--- config.mk ---
export PLATFORM = asap7
export DESIGN_NAME = multicycle_ctrl
export DESIGN_NICKNAME = d
export VERILOG_FILES = /design/src/rtl/multicycle_ctrl.sv
export SDC_FILE = /design/constraint.sdc
export NUM_CORES = 1
export LEC_CHECK = 0
export BUFFER_PORTS_ARGS = -buffer_cell BUFx2_ASAP7_75t_R
export CORE_MARGIN = 1
export CORE_UTILIZATION = 45
export CORNER = WC
export CTS_BUF_LIST = BUFx4_ASAP7_75t_R BUFx8_ASAP7_75t_R BUFx16f_ASAP7_75t_R
export DETAILED_ROUTE_END_ITERATION = 8
export PLACE_DENSITY = 0.81
export SLEW_MARGIN = 40
export SYNTH_ARGS = -nofsm -noshare
export SYNTH_HDL_FRONTEND = slang
export SYNTH_SLANG_ARGS = --single-unit
--- constraint.sdc ---
# times in ps, capacitances in fF
create_clock -name clk_i -period 690 [get_ports clk_i]
set_input_delay 69 -clock clk_i [delete_from_list [all_inputs] [get_ports clk_i]]
set_output_delay 69 -clock clk_i [all_outputs]
set_load 2 [all_outputs]
--- src/rtl/multicycle_ctrl.sv ---
// Multi-cycle control FSM for the MIPS-subset datapath: sequences fetch, decode,
// execute, multiply wait, memory access, write-back and branch; traps on illegal opcodes.
module multicycle_ctrl #(
    parameter int unsigned MUL_CYCLES = 4
) (
    input  logic       clk_i,
    input  logic       rst_i,
    input  logic [5:0] inst_op_i,
    input  logic [5:0] funct_i,
    input  logic       mem_ready_i,
    input  logic       branch_taken_i,
    output logic       pc_write_o,
    output logic       pc_src_o,
    output logic       ir_write_o,
    output logic       iord_o,
    output logic       mem_read_o,
    output logic       mem_write_o,
    output logic       reg_write_o,
    output logic       reg_dst_o,
    output logic       mem_to_reg_o,
    output logic       alu_src_a_o,
    output logic [1:0] alu_src_b_o,
    output logic [5:0] alu_op_o,
    output logic [2:0] state_o,
    output logic       illegal_o
);

    localparam logic [5:0] OP_RTYPE = 6'b000000;
    localparam logic [5:0] OP_ADDI  = 6'b001000;
    localparam logic [5:0] OP_SLTI  = 6'b001010;
    localparam logic [5:0] OP_LW    = 6'b100011;
    localparam logic [5:0] OP_SW    = 6'b101011;
    localparam logic [5:0] OP_BEQ   = 6'b000100;
    localparam logic [5:0] OP_BNE   = 6'b000101;
    localparam logic [5:0] OP_BGE   = 6'b000001;
    localparam logic [5:0] OP_BGT   = 6'b000111;
    localparam logic [5:0] FN_MULT  = 6'b011000;
    localparam logic [3:0] MUL_LOAD = 4'(MUL_CYCLES - 1);

    typedef enum logic [2:0] {
        FETCH   = 3'd0,
        DECODE  = 3'd1,
        EXEC    = 3'd2,
        MULWAIT = 3'd3,
        MEM     = 3'd4,
        WB      = 3'd5,
        BRANCH  = 3'd6,
        TRAP    = 3'd7
    } state_t;

    typedef struct packed {
        logic       pc_write;
        logic       pc_src;
        logic       ir_write;
        logic       iord;
        logic       mem_read;
        logic       mem_write;
        logic       reg_write;
        logic       reg_dst;
        logic       mem_to_reg;
        logic       alu_src_a;
        logic [1:0] alu_src_b;
        logic [5:0] alu_op;
    } ctrl_t;

    state_t     state_q, state_d;
    logic [3:0] mul_cnt_q, mul_cnt_d;
    logic       illegal_q;
    ctrl_t      c;

    logic is_rtype, is_mult, is_lw, is_sw, is_branch, is_legal;

    always_comb begin
        is_rtype  = (inst_op_i == OP_RTYPE);
        is_mult   = is_rtype && (funct_i == FN_MULT);
        is_lw     = (inst_op_i == OP_LW);
        is_sw     = (inst_op_i == OP_SW);
        is_branch = (inst_op_i == OP_BEQ) || (inst_op_i == OP_BNE) ||
                    (inst_op_i == OP_BGE) || (inst_op_i == OP_BGT);
        is_legal  = is_rtype || is_lw || is_sw || is_branch ||
                    (inst_op_i == OP_ADDI) || (inst_op_i == OP_SLTI);
    end

    always_ff @(posedge clk_i or posedge rst_i) begin
        if (rst_i) begin
            state_q   <= FETCH;
            mul_cnt_q <= '0;
            illegal_q <= 1'b0;
        end else begin
            state_q   <= state_d;
            mul_cnt_q <= mul_cnt_d;
            if (state_d == TRAP) illegal_q <= 1'b1;
        end
    end

    always_comb begin
        state_d   = state_q;
        mul_cnt_d = mul_cnt_q;
        c         = '0;
        case (state_q)
            FETCH: begin
                c.mem_read  = 1'b1;
                c.alu_src_b = 2'b01;
                c.alu_op    = OP_ADDI;
                if (mem_ready_i) begin
                    c.ir_write = 1'b1;
                    c.pc_write = 1'b1;
                    state_d    = DECODE;
                end
            end
            DECODE: begin
                // PC + (imm<<2) lands in ALUOut so BRANCH can load it directly
                c.alu_src_b = 2'b11;
                c.alu_op    = OP_ADDI;
                if (!is_legal)      state_d = TRAP;
                else if (is_branch) state_d = BRANCH;
                else                state_d = EXEC;
            end
            EXEC, MULWAIT: begin
                c.alu_src_a = 1'b1;
                c.alu_src_b = is_rtype ? 2'b00 : 2'b10;
                c.alu_op    = inst_op_i;
                if (state_q == EXEC) begin
                    if (is_lw || is_sw) begin
                        state_d = MEM;
                    end else if (is_mult) begin
                        mul_cnt_d = MUL_LOAD;
                        state_d   = (MUL_CYCLES == 1) ? WB : MULWAIT;
                    end else begin
                        state_d = WB;
                    end
                end else begin
                    mul_cnt_d = mul_cnt_q - 4'd1;
                    if (mul_cnt_q <= 4'd1) state_d = WB;
                end
            end
            MEM: begin
                c.iord      = 1'b1;
                c.mem_read  = is_lw;
                c.mem_write = is_sw;
                if (mem_ready_i) state_d = is_lw ? WB : FETCH;
            end
            WB: begin
                c.reg_write  = 1'b1;
                c.reg_dst    = is_rtype;
                c.mem_to_reg = is_lw;
                state_d      = FETCH;
            end
            BRANCH: begin
                c.alu_src_a = 1'b1;
                c.alu_src_b = 2'b00;
                c.alu_op    = inst_op_i;
                c.pc_src    = 1'b1;
                c.pc_write  = branch_taken_i;
                state_d     = FETCH;
            end
            default: ; // TRAP: parked until reset, no strobes
        endcase
    end

    // Reset masks everything combinationally so an in-flight access aborts immediately
    always_comb begin
        pc_write_o   = c.pc_write   & ~rst_i;
        pc_src_o     = c.pc_src     & ~rst_i;
        ir_write_o   = c.ir_write   & ~rst_i;
        iord_o       = c.iord       & ~rst_i;
        mem_read_o   = c.mem_read   & ~rst_i;
        mem_write_o  = c.mem_write  & ~rst_i;
        reg_write_o  = c.reg_write  & ~rst_i;
        reg_dst_o    = c.reg_dst    & ~rst_i;
        mem_to_reg_o = c.mem_to_reg & ~rst_i;
        alu_src_a_o  = c.alu_src_a  & ~rst_i;
        alu_src_b_o  = rst_i ? 2'b00 : c.alu_src_b;
        alu_op_o     = rst_i ? 6'b0  : c.alu_op;
        state_o      = rst_i ? 3'd0  : state_q;
        illegal_o    = illegal_q    & ~rst_i;
    end

endmodule

### After elaboration in Yosys (flattened, before gate mapping)

Index checks and enable logic that the tools add are counted.

* bits in read-only memories: 0
* register bits: 8
* output and inout bits: 22
* latch bits: 0
* bits of input ports: 16
* memories kept: 0
* bits in writable memories: 0
* word-level logic and storage cells: 78

* order comparisons: 1
* divide/modulo/power cells: 0
* equality and inequality tests: 18
* shift-type cells: 0
* $mul: 0
* bitwise logic cells: 12
* reductions and logical operators: 16
* $add $sub $neg: 1
* muxes and demuxes: 27

Operator list (number)
* 2-to-1 mux 3 bit: 11
* one-hot mux 8 bit (4 select lines): 1
* equality test 6 x 3 -> 1 bit (second input constant): 3
* one-hot mux 3 bit (5 select lines): 1
* equality test 3 bit (second input constant): 4
* equality test 6 x 4 -> 1 bit (second input constant): 2
* equality test 6 bit (second input constant): 2
* 2-to-1 mux 4 bit: 3
* AND 1 bit: 11
* logical OR 1 bit: 9
* equality test 3 x 2 -> 1 bit (second input constant): 2
* equality test 6 x 1 -> 1 bit (second input constant): 1
* equality test 6 x 5 -> 1 bit (second input constant): 1
* logical NOT 6 bit: 1
* 2-to-1 mux 1 bit: 6
* 2-to-1 mux 6 bit: 1
* less-or-equal comparator 4 x 1 -> 1 bit (second input constant): 1
* 2-to-1 mux 2 bit: 2
* != test 2 bit (second input constant): 2
* one-hot mux 1 bit (2 select lines): 2
* OR reduction 2 bit: 2
* subtractor 4 x 1 -> 4 bit (second input constant): 1
* equality test 3 x 1 -> 1 bit (second input constant): 1
* logical NOT 3 bit: 1
* other kinds (4): 4

### Longest topological paths before layout

Gate-level depths: netlist of the first run.

* depth in word-level cells: 10
* gate-level depth with buffers: 6
* mapped depth without buffers: 6

### Least setup slack after synthesis of the first run

No wires, ideal clock.

* kind: input port to flip-flop
* start point: in inst_op_i[5]
* end point: reg state_q[1]
* slack: 307.8 ps
* cell stages on the path: 5
* data required time: 651.8 ps
* path buffers: 0
* library setup time: 38.2 ps
* arrival time: 344.0 ps
* cell sequence: OR4x1 OR3x1 OR4x1 OR5x1 OAI21x1

* longest elaborated chain between the ends: 9
* elaborated cells between the ends (all ways): 24
* those cells by class: eq/ne (8); mux (5); reduce/logical (11)

RTL lines
* from (decl): line 8 `input logic [5:0] inst_op_i,`
* equality test 6 x 3 -> 1 bit: line 78 `is_branch = (inst_op_i == OP_BEQ) || (inst_op_i == OP_BNE) ||`
* logical OR 1 bit (2 in series): line 78
* logical OR 1 bit: line 79 `(inst_op_i == OP_BGE) || (inst_op_i == OP_BGT);`
* logical OR 1 bit (2 in series): line 80 `is_legal = is_rtype || is_lw || is_sw || is_branch ||`
* logical OR 1 bit: line 81 `(inst_op_i == OP_ADDI) || (inst_op_i == OP_SLTI);`
* 2-to-1 mux 3 bit: line 115 `if (!is_legal) state_d = TRAP;`
* one-hot mux 3 bit (5 select lines) (*): line 100 `case (state_q)`
* net state_d[1]: line 66 `state_t state_q, state_d;`
* to (signal assigned): line 90 `state_q <= state_d;`
* to (decl): line 66

The timed path passes the listed nets; every way through them passes the cells marked *.
A chain may end at the register's enable or synchronous reset.

### Final worst setup path of the first run

* start point: reg state_q[0]
* end point: out mem_to_reg_o

* longest elaborated chain between the ends: 3

RTL lines
* equality test 3 bit: line 100
* 2-to-1 mux 3 bit: line 100
* AND 1 bit: line 171 `mem_to_reg_o = c.mem_to_reg & ~rst_i;`
* to (decl): line 20 `output logic mem_to_reg_o,`

No other way between the ends.

==> summary.txt, run 1 <==
Finish
  – Multi-input logic area: 6.90 um2
  – # fillers: between 100 and 150
  – Layout cell share with drive strength beyond 1: 0.433
  – Final #Nets: 159
  – Leading cell type in the layout, fill and taps excluded: BUFx2
  – Layout area overhead: 34.6%
  – N_diodes: 0
  – Final core occ: 0.626
  – Register area: 3.03 um2
  – Fin area: 15.0 um2
  – Most frequent cells in the layout: BUFx2, AND3x1, INVx1, AND2x2

CTS
  – Post-cts resize count: 0
  – H-tree levels: 1
  – Reg clk slew, reported paths: roughly 20 ps
  – CTS Buffer Depth: 2
  – Sink Count: 8
  – CTS tree: built
  – CTS buffer count: 3
  – Worst skew pair latency: 66 ps
  – Post-CTS Repair Setup Buffers: 0
  – Clock root cell: BUFx4
  – Cts hold-fix bufs: 0

Global route
  – Largest net degree at the start of global routing: 14
  – Vias in the first global route: just over 1k
  – Global-route wire length before repair: between 400 and 500 um
  – GRT Resource Usage Total: 0.0653
  – GRT overflow: 0

Critical path
  – R2R Path End: mul_cnt_q[3]
  – Bufs and invs on worst path: 2
  – Reg2Reg Depth: 6
  – FF-to-FF setup slack: 221 ps
  – CP max FO: 13
  – Max stage delay cell, worst path: DFFASRHQNx1
  – Critical path, cell by cell: INVx1 -> AND3x1 -> AND3x1 -> BUFx2
  – Delay-heaviest family, CP: flip-flops
  – Required time of the critical path: 621 ps
  – Max incr delay on CP: 153 ps
  – Worst path arrival time: 420 ps
  – Startpoint Class: register
  – Most common cell on crit path: AND3x1
  – WS Path Type: register to output pin
  – Crit path capture type: output pin
  – Reg2reg start: state_q[1]

Worst hold path
  – Hold Path Class: primary input to asynchronous set/reset pin

Route
  – Residual DRC count: 0
  – First-pass DRT Iterations: 1
  – Via count: 1101
  – DR vias/cell: slightly above 6
  – Drt total wl: 258 um
  – Wire per inst: 1.46 um
  – Routed Antenna Nets: 0
  – Iter 0 DRT Violations: 0

Job
  – MaxCap Viol Count: 0

Yosys
  – Largest area contributor in the netlist: DFFASRHQNx1
  – Synth Instances: slightly above 100
  – YS warnings: 1
  – Seq/Total Area, Yosys: 0.273
  – Mapped cell area: 11.1 um2
  – Flops & latches, synth: 8
  – Top cells by area, synth: DFFASRHQNx1, AND3x1, AND2x2
  – Cell variety after synth: 22
  – Top-area cell type share of the netlist area: 0.273
  – Mapped Avg Cell Area: roughly 0.11 um2

Floorplan
  – Rows: 18
  – Die height: 6.97 um
  – Starting density of the core: 0.465
  – Total core area: 23.9 um2
  – DIE AREA: 48.6 um2
  – I/O Pins: 38
  – Die X: 6.97 um

Placement
  – Placed Area: 14.7 um2
  – Setup WS pre-CTS: 227 ps
  – Detailed placement HPWL: 219 um
  – Port Buffer Count: 37
  – Final Wtd Congestion: 0.480

STA
  – Final WS setup: about 200 ps
  – Least-Margin Pin Slew: 165 ps
  – Slew Limit Headroom: 0.486
  – Finish-stage setup viols: 0
  – Clock skew: 2.51 ps
  – Final worst path period need: 489 ps
  – Setup TNS: 0 ps
  – RSZ-0062 raised after global routing: no
  – Final hold vios: 0
  – Max Slew Vio Count: 0
  – Tcrit/Tclk final: 0.709
  – F_max: between 2000 and 2500 MHz

Pwr
  – Pwr Density: 5700 nW/um2
  – Leakage: roughly 0.17 uW
  – VDD IR-drop max: around 2.8 mV
  – Final Power: between 80 and 90 uW

Outcome
  – Outcome: complete, no violations
==> logic make-up (layout without fill, tap and decap cells) <==
group	Yosys count	in the layout	synth area share
AO/OA/AOI/OAI	21	21	0.201
other	1	8	0.00394
flip-flops	8	8	0.273
buffers and inverters	21	54	0.102
XOR/XNOR	1	1	0.0144
adder cells (fa/ha/maj)	1	1	0.0118
AND/OR/NAND/NOR	48	48	0.394
==> through the flow <==
step / instances / hold WS (ps)
after floorplan: 108 / 81.5
after global placement: 174 / 85.1
after detailed placement: 174 / 86.8
after CTS: 177 / 30.8
after global routing: 177 / 32.9
final: 177 / 30.9
==> layer usage <==
metal / wire, um / share of wire / up-vias / global-route usage
M6: 0 / 0 / 0 / 0
M2: 92 / 0.36 / 571 / 0.142
M5: 16 / 0.062 / 0 / 0.0348
M7: 0 / 0 / - / 0
M1: - / - / 420 / -
M3: 120 / 0.47 / 91 / 0.127
M4: 29 / 0.11 / 19 / 0.0162
==> cell type report <==
| cell class | count | share of cell area |
|---|---|---|
| multi-input cells | 71 | 0.461 |
| flip-flops and latches | 8 | 0.203 |
| repair buffers | 37 | 0.180 |
| well taps | 36 | 0.0702 |
| inverters | 14 | 0.0419 |
| tie cells | 8 | 0.0234 |
| clock buffers | 3 | 0.0205 |
==> synth_stat cells <==
library cell / count
AND3x1: 14
INVx1: 13
AND2x2: 10
DFFASRHQNx1: 8
AO21x1: 7
BUFx2: 7
NOR2x1: 6
NAND2x1: 5
OA21x2: 5
OR3x1: 5
OA211x2: 3
OAI21x1: 3
OR4x1: 3
AND5x1: 2
AOI21x1: 2
OR5x1: 2
AND4x1: 1
AOI211x1: 1
INVx2: 1
MAJx2: 1
TIEHIx1: 1
XOR2x2: 1
==> power breakdown <==
part	leakage (uW)	total, uW	switching (uW)	internal (uW)
Clock	0.00495	9.54	3.46	6.07
Combinational	0.142	47.4	22.4	24.9
Sequential	0.0198	28.4	10.6	17.8
==> sequential cells by signal, summed over array words and instances, names as in the netlist <==
name and count:
mul_cnt_q 4, state_q 3, illegal_q 1
==> how the worst max path moves through the flow <==
stage / startpoint / endpoint / cells after the start
5_1_grt: state_q[0] / mem_to_reg_o / 4
3_5_place_dp: state_q[1] / mul_cnt_q[3] / 6
4_1_cts: state_q[0] / mem_to_reg_o / 4
6_report: state_q[0] / mem_to_reg_o / 4
3_3_place_gp: state_q[1] / mul_cnt_q[3] / 6
2_1_floorplan: inst_op_i[5] / state_q[1] / 5
Note: power is estimated with default switching activity, not from simulation.
==> inputs of run 2 (changes only) <==
Clock period 690 ps to 505 ps, I/O delays scaled along.
==> summary.txt, run 2 (synthesis results as in run 1) <==
Outcome
  – Outcome: complete, no violations

CTS
  – Sink Count: 8
  – Post-CTS Repair Setup Buffers: 0
  – Worst skew pair latency: around 65 ps
  – CTS tree: built
  – Reg clk slew, reported paths: 19 ps
  – Post-cts resize count: 0
  – H-tree levels: 1
  – Clock root cell: BUFx4
  – CTS Buffer Depth: 2
  – Cts hold-fix bufs: 0
  – CTS buffer count: 3

Finish
  – Final std cells w/o fill: 179
  – Layout cell share with drive strength beyond 1: 0.441
  – Multi-input logic area: 6.90 um2
  – Layout area overhead: 36.0%
  – Leading cell type in the layout, fill and taps excluded: BUFx2
  – Max reg flops: 4
  – Most frequent cells in the layout: BUFx2, AND3x1, INVx1, AND2x2
  – Fin area: 15.1 um2
  – Largest regs: mul_cnt_q: 4 flops, state_q: 3 flops, illegal_q: 1 flops
  – N_diodes: 0
  – # fillers: 171
  – Final #Nets: around 160
  – Final core occ: 0.632
  – Register area: approximately 3.0 um2
  – Largest reg by FF count: mul_cnt_q

Job
  – MaxCap Viol Count: 0

Critical path
  – Startpoint Class: register
  – Required time of the critical path: ~450 ps
  – CP max FO: 13
  – Worst path arrival time: 386 ps
  – WS Path Type: register to output pin
  – Reg2reg start: state_q[2]
  – Reg2Reg Depth: 5
  – FF-to-FF setup slack: 103 ps
  – R2R Path End: mul_cnt_q[3]
  – Crit path capture type: output pin

Floorplan
  – Total core area: 23.9 um2
  – Rows: 18
  – Starting density of the core: 0.465
  – Die X: 6.97 um
  – I/O Pins: 38
  – DIE AREA: 48.6 um2
  – Die height: 6.97 um

Pwr
  – VDD IR-drop max: 3.83 mV
  – Pwr Density: 7790 nW/um2
  – Leakage: 0.169 uW

Route
  – Wire per inst: 1.47 um
  – Residual DRC count: 0
  – Drt total wl: between 200 and 300 um
  – Routed Antenna Nets: 0
  – Iter 0 DRT Violations: 59
  – DR vias/cell: 6.09
  – Via count: 1090
  – First-pass DRT Iterations: 2

Placement
  – Placed Area: 14.8 um2
  – Port Buffer Count: 37
  – Final Wtd Congestion: 0.514
  – Placed Cells incl. Taps: 176
  – Detailed placement HPWL: 218 um

STA
  – F_max: 2290 MHz
  – Final hold vios: 0
  – Final worst path period need: 436 ps
  – Setup TNS: 0 ps
  – Least-Margin Pin Slew: between 150 and 200 ps
  – RSZ-0062 raised after global routing: no
  – Finish-stage setup viols: 0
  – Max Slew Vio Count: 0
  – Slew Limit Headroom: 0.526
  – Clock skew: 2.20 ps
  – Tcrit/Tclk final: 0.864

Global route
  – GRT overflow: 0
  – Largest net degree at the start of global routing: 14
  – Global-route wire length before repair: 444 um
  – GRT Resource Usage Total: 0.0693
  – Vias in the first global route: 969

Worst hold path
  – Hold Path Class: primary input to asynchronous set/reset pin
[run 2: worst max path at each step]
stage | from | endpoint | slack [ps] | depth (start not counted)
4_1_cts | state_q[2] | mem_to_reg_o | 71 | 4
2_1_floorplan | state_q[1] | mul_cnt_q[3] | 123 | 6
3_3_place_gp | inst_op_i[5] | state_q[1] | 102 | 6
3_5_place_dp | inst_op_i[5] | state_q[1] | 94 | 6
6_report | state_q[2] | mem_to_reg_o | 69 | 4
5_1_grt | state_q[2] | mem_to_reg_o | 57 | 4
[run 2: metal layers]
metal  GRT usage  vias up  wire [um]
M5        0.0313        0         16
M6             0        0          0
M2         0.162      557        101
M4        0.0281       22         28
M7             0        -          0
M3         0.121       89        116
M1             -      422          -
[run 2: where the power goes]
part	total, uW	switching (uW)	internal, uW
clock	12.9	4.63	8.30
combinational	72.2	36.9	35.2
sequential	32.5	8.20	24.3
total	118	49.7	67.7
[run 2: final cells by class]
type,instances,share of cell area
Clock buffer,3,0.0203
Inverter,14,0.0415
Multi-Input combinational cell,71,0.457
Sequential cell,8,0.201
Tap cell,36,0.0695
Tie cell,8,0.0232
Timing Repair Buffer,39,0.188
[run 2: per-stage QoR]
stage          hold WS [ps]  total power (uW)  setup WS [ps]
5_1_grt                13.2               123           56.9
3_3_place_gp           82.8               104            102
6_report               12.3               118           68.6
3_5_place_dp           84.5               105           94.4
2_1_floorplan          68.6              90.9            123
4_1_cts                11.7               118           70.9
[run 2: worst max-delay path: stages (launching register included)]
cell	delay [ps]
DFFASRHQNx1	148
NOR2x1	49
AND3x1	52
AND3x1	39
BUFx2	32
==> inputs of run 3 (changes only) <==
Settings changed: GPL_ROUTABILITY_DRIVEN set to 0, REMOVE_ABC_BUFFERS set to 1.
==> summary.txt, run 3 (synthesis results as in run 1) <==
Finish
  – Leading cell type in the layout, fill and taps excluded: BUFx2
  – Layout area overhead: 36.6%
  – Max reg flops: 4
  – Fin area: 15.2 um2
  – Largest reg by FF count: mul_cnt_q
  – Final #Nets: 162
  – Final core occ: 0.636
  – Layout cell share with drive strength beyond 1: 0.444
  – N_diodes: 0
  – Largest regs: mul_cnt_q: 4 flops, state_q: 3 flops, illegal_q: 1 flops
  – Most frequent cells in the layout: BUFx2, AND3x1, INVx1, AND2x2

CTS
  – CTS tree: built
  – Post-CTS Repair Setup Buffers: 0
  – CTS Buffer Depth: 2
  – Sink Count: 8
  – Post-cts resize count: 0
  – Cts hold-fix bufs: 0
  – H-tree levels: 1
  – Clock root cell: BUFx4
  – Worst skew pair latency: between 60 and 70 ps
  – Reg clk slew, reported paths: 20 ps
  – CTS buffer count: 3

Critical path
  – Delay-heaviest family, CP: flip-flops
  – Cell depth of the worst setup path: 4
  – Max stage delay cell, worst path: DFFASRHQNx1
  – Required time of the critical path: between 400 and 500 ps
  – Max incr delay on CP: about 130 ps
  – Startpoint Class: register
  – Crit path capture type: output pin
  – CP max FO: 7
  – Bufs and invs on worst path: 2
  – Worst path arrival time: 381 ps
  – Most common cell on crit path: BUFx2
  – Reg2Reg Depth: 6
  – Critical path, cell by cell: BUFx2 -> AO21x1 -> OA211x2 -> BUFx2
  – WS Path Type: register to output pin

Placement
  – Placed Area: 14.9 um2
  – Port Buffer Count: 37
  – Detailed placement HPWL: 216 um

Outcome
  – Outcome: complete, no violations

Route
  – Iter 0 DRT Violations: 33
  – Wire per inst: 1.40 um
  – First-pass DRT Iterations: 4
  – Residual DRC count: 0
  – Via count: 1047
  – Drt total wl: around 250 um
  – Routed Antenna Nets: 0
  – DR vias/cell: between 5 and 6

STA
  – Tcrit/Tclk final: 0.854
  – Clock skew: 2.01 ps
  – Setup TNS: 0 ps
  – Final worst path period need: 431 ps
  – Slew Limit Headroom: 0.680
  – Least-Margin Pin Slew: between 100 and 150 ps
  – Final hold vios: 0
  – Finish-stage setup viols: 0
  – F_max: 2320 MHz
  – RSZ-0062 raised after global routing: no
  – WHS: 9.69 ps
  – Max Slew Vio Count: 0

Pwr
  – Flop pwr share: 0.266
  – VDD IR-drop max: roughly 3.6 mV
  – Logic pwr share: 0.622
  – Pwr Density: 7820 nW/um2
  – Leakage: 0.170 uW
  – Internal power: 68.3 uW
  – Clock power frac: 0.112
  – Switch Pwr: roughly 50 uW
  – Final Power: 119 uW
  – Sw frac: 0.423

Floorplan
  – Die X: 6.97 um
  – I/O Pins: 38
  – DIE AREA: 48.6 um2
  – Die height: 6.97 um
  – Rows: 18
  – Total core area: 23.9 um2
  – Starting density of the core: 0.465

Worst hold path
  – Hold Path Class: primary input to asynchronous set/reset pin

Global route
  – Vias in the first global route: between 1k and 1.5k
  – GRT overflow: 0
  – Global-route wire length before repair: 438 um
  – GRT Resource Usage Total: 0.0695
  – Largest net degree at the start of global routing: 13

Job
  – MaxCap Viol Count: 0
[run 3: power groups by stage]
stage	Combinational (uW)	Clock [uW]	Sequential, uW
floorplan	49.8	0	36.9
global placement	73.2	0	31.4
detailed placement	74.0	0	31.8
CTS	74.1	13.3	31.6
global route	77.7	14.0	32.3
finish	73.8	13.3	31.6
[run 3: final timing paths]
check                           start      endpoint  slack (ps)
hold / removal                  rst_i  mul_cnt_q[3]          10
max in group asynchronous       rst_i    state_q[1]         466
setup reg to reg           state_q[1]  mul_cnt_q[3]         123
min in group clk_i         funct_i[5]    state_q[1]          23
setup / recovery           state_q[2]   alu_op_o[3]          74
hold reg to reg             illegal_q     illegal_q          85
[run 3: through the flow]
stage,cells,setup slack [ps]
after global placement,177,102
final,180,73.6
after CTS,180,74.7
after floorplan,101,69.4
after global routing,180,64.3
after detailed placement,177,96.1
[run 3: layer usage]
layer | up-vias | GRT usage | wire, um
M7 | - | 0 | 0
M6 | 0 | 0 | 0
M5 | 0 | 0.0383 | 15
M4 | 23 | 0.0315 | 30
M3 | 72 | 0.138 | 124
M2 | 528 | 0.134 | 81
M1 | 424 | - | -
[run 3: area by class of cell]
class	count	area, um2
clock buffer	3	0.306
tap	36	1.05
multi-input combinational	71	6.90
inverter	14	0.627
fill	150	8.70
sequential	8	3.03
timing repair buffer	40	2.92
tie	8	0.350
[run 3: worst reg2reg max path, stage by stage (launching register included)]
cell and delay (ps):
DFFASRHQNx1 94, INVx1 46, AND3x1 64, AND2x2 42, AND3x1 49, AND2x2 37, AO21x1 22
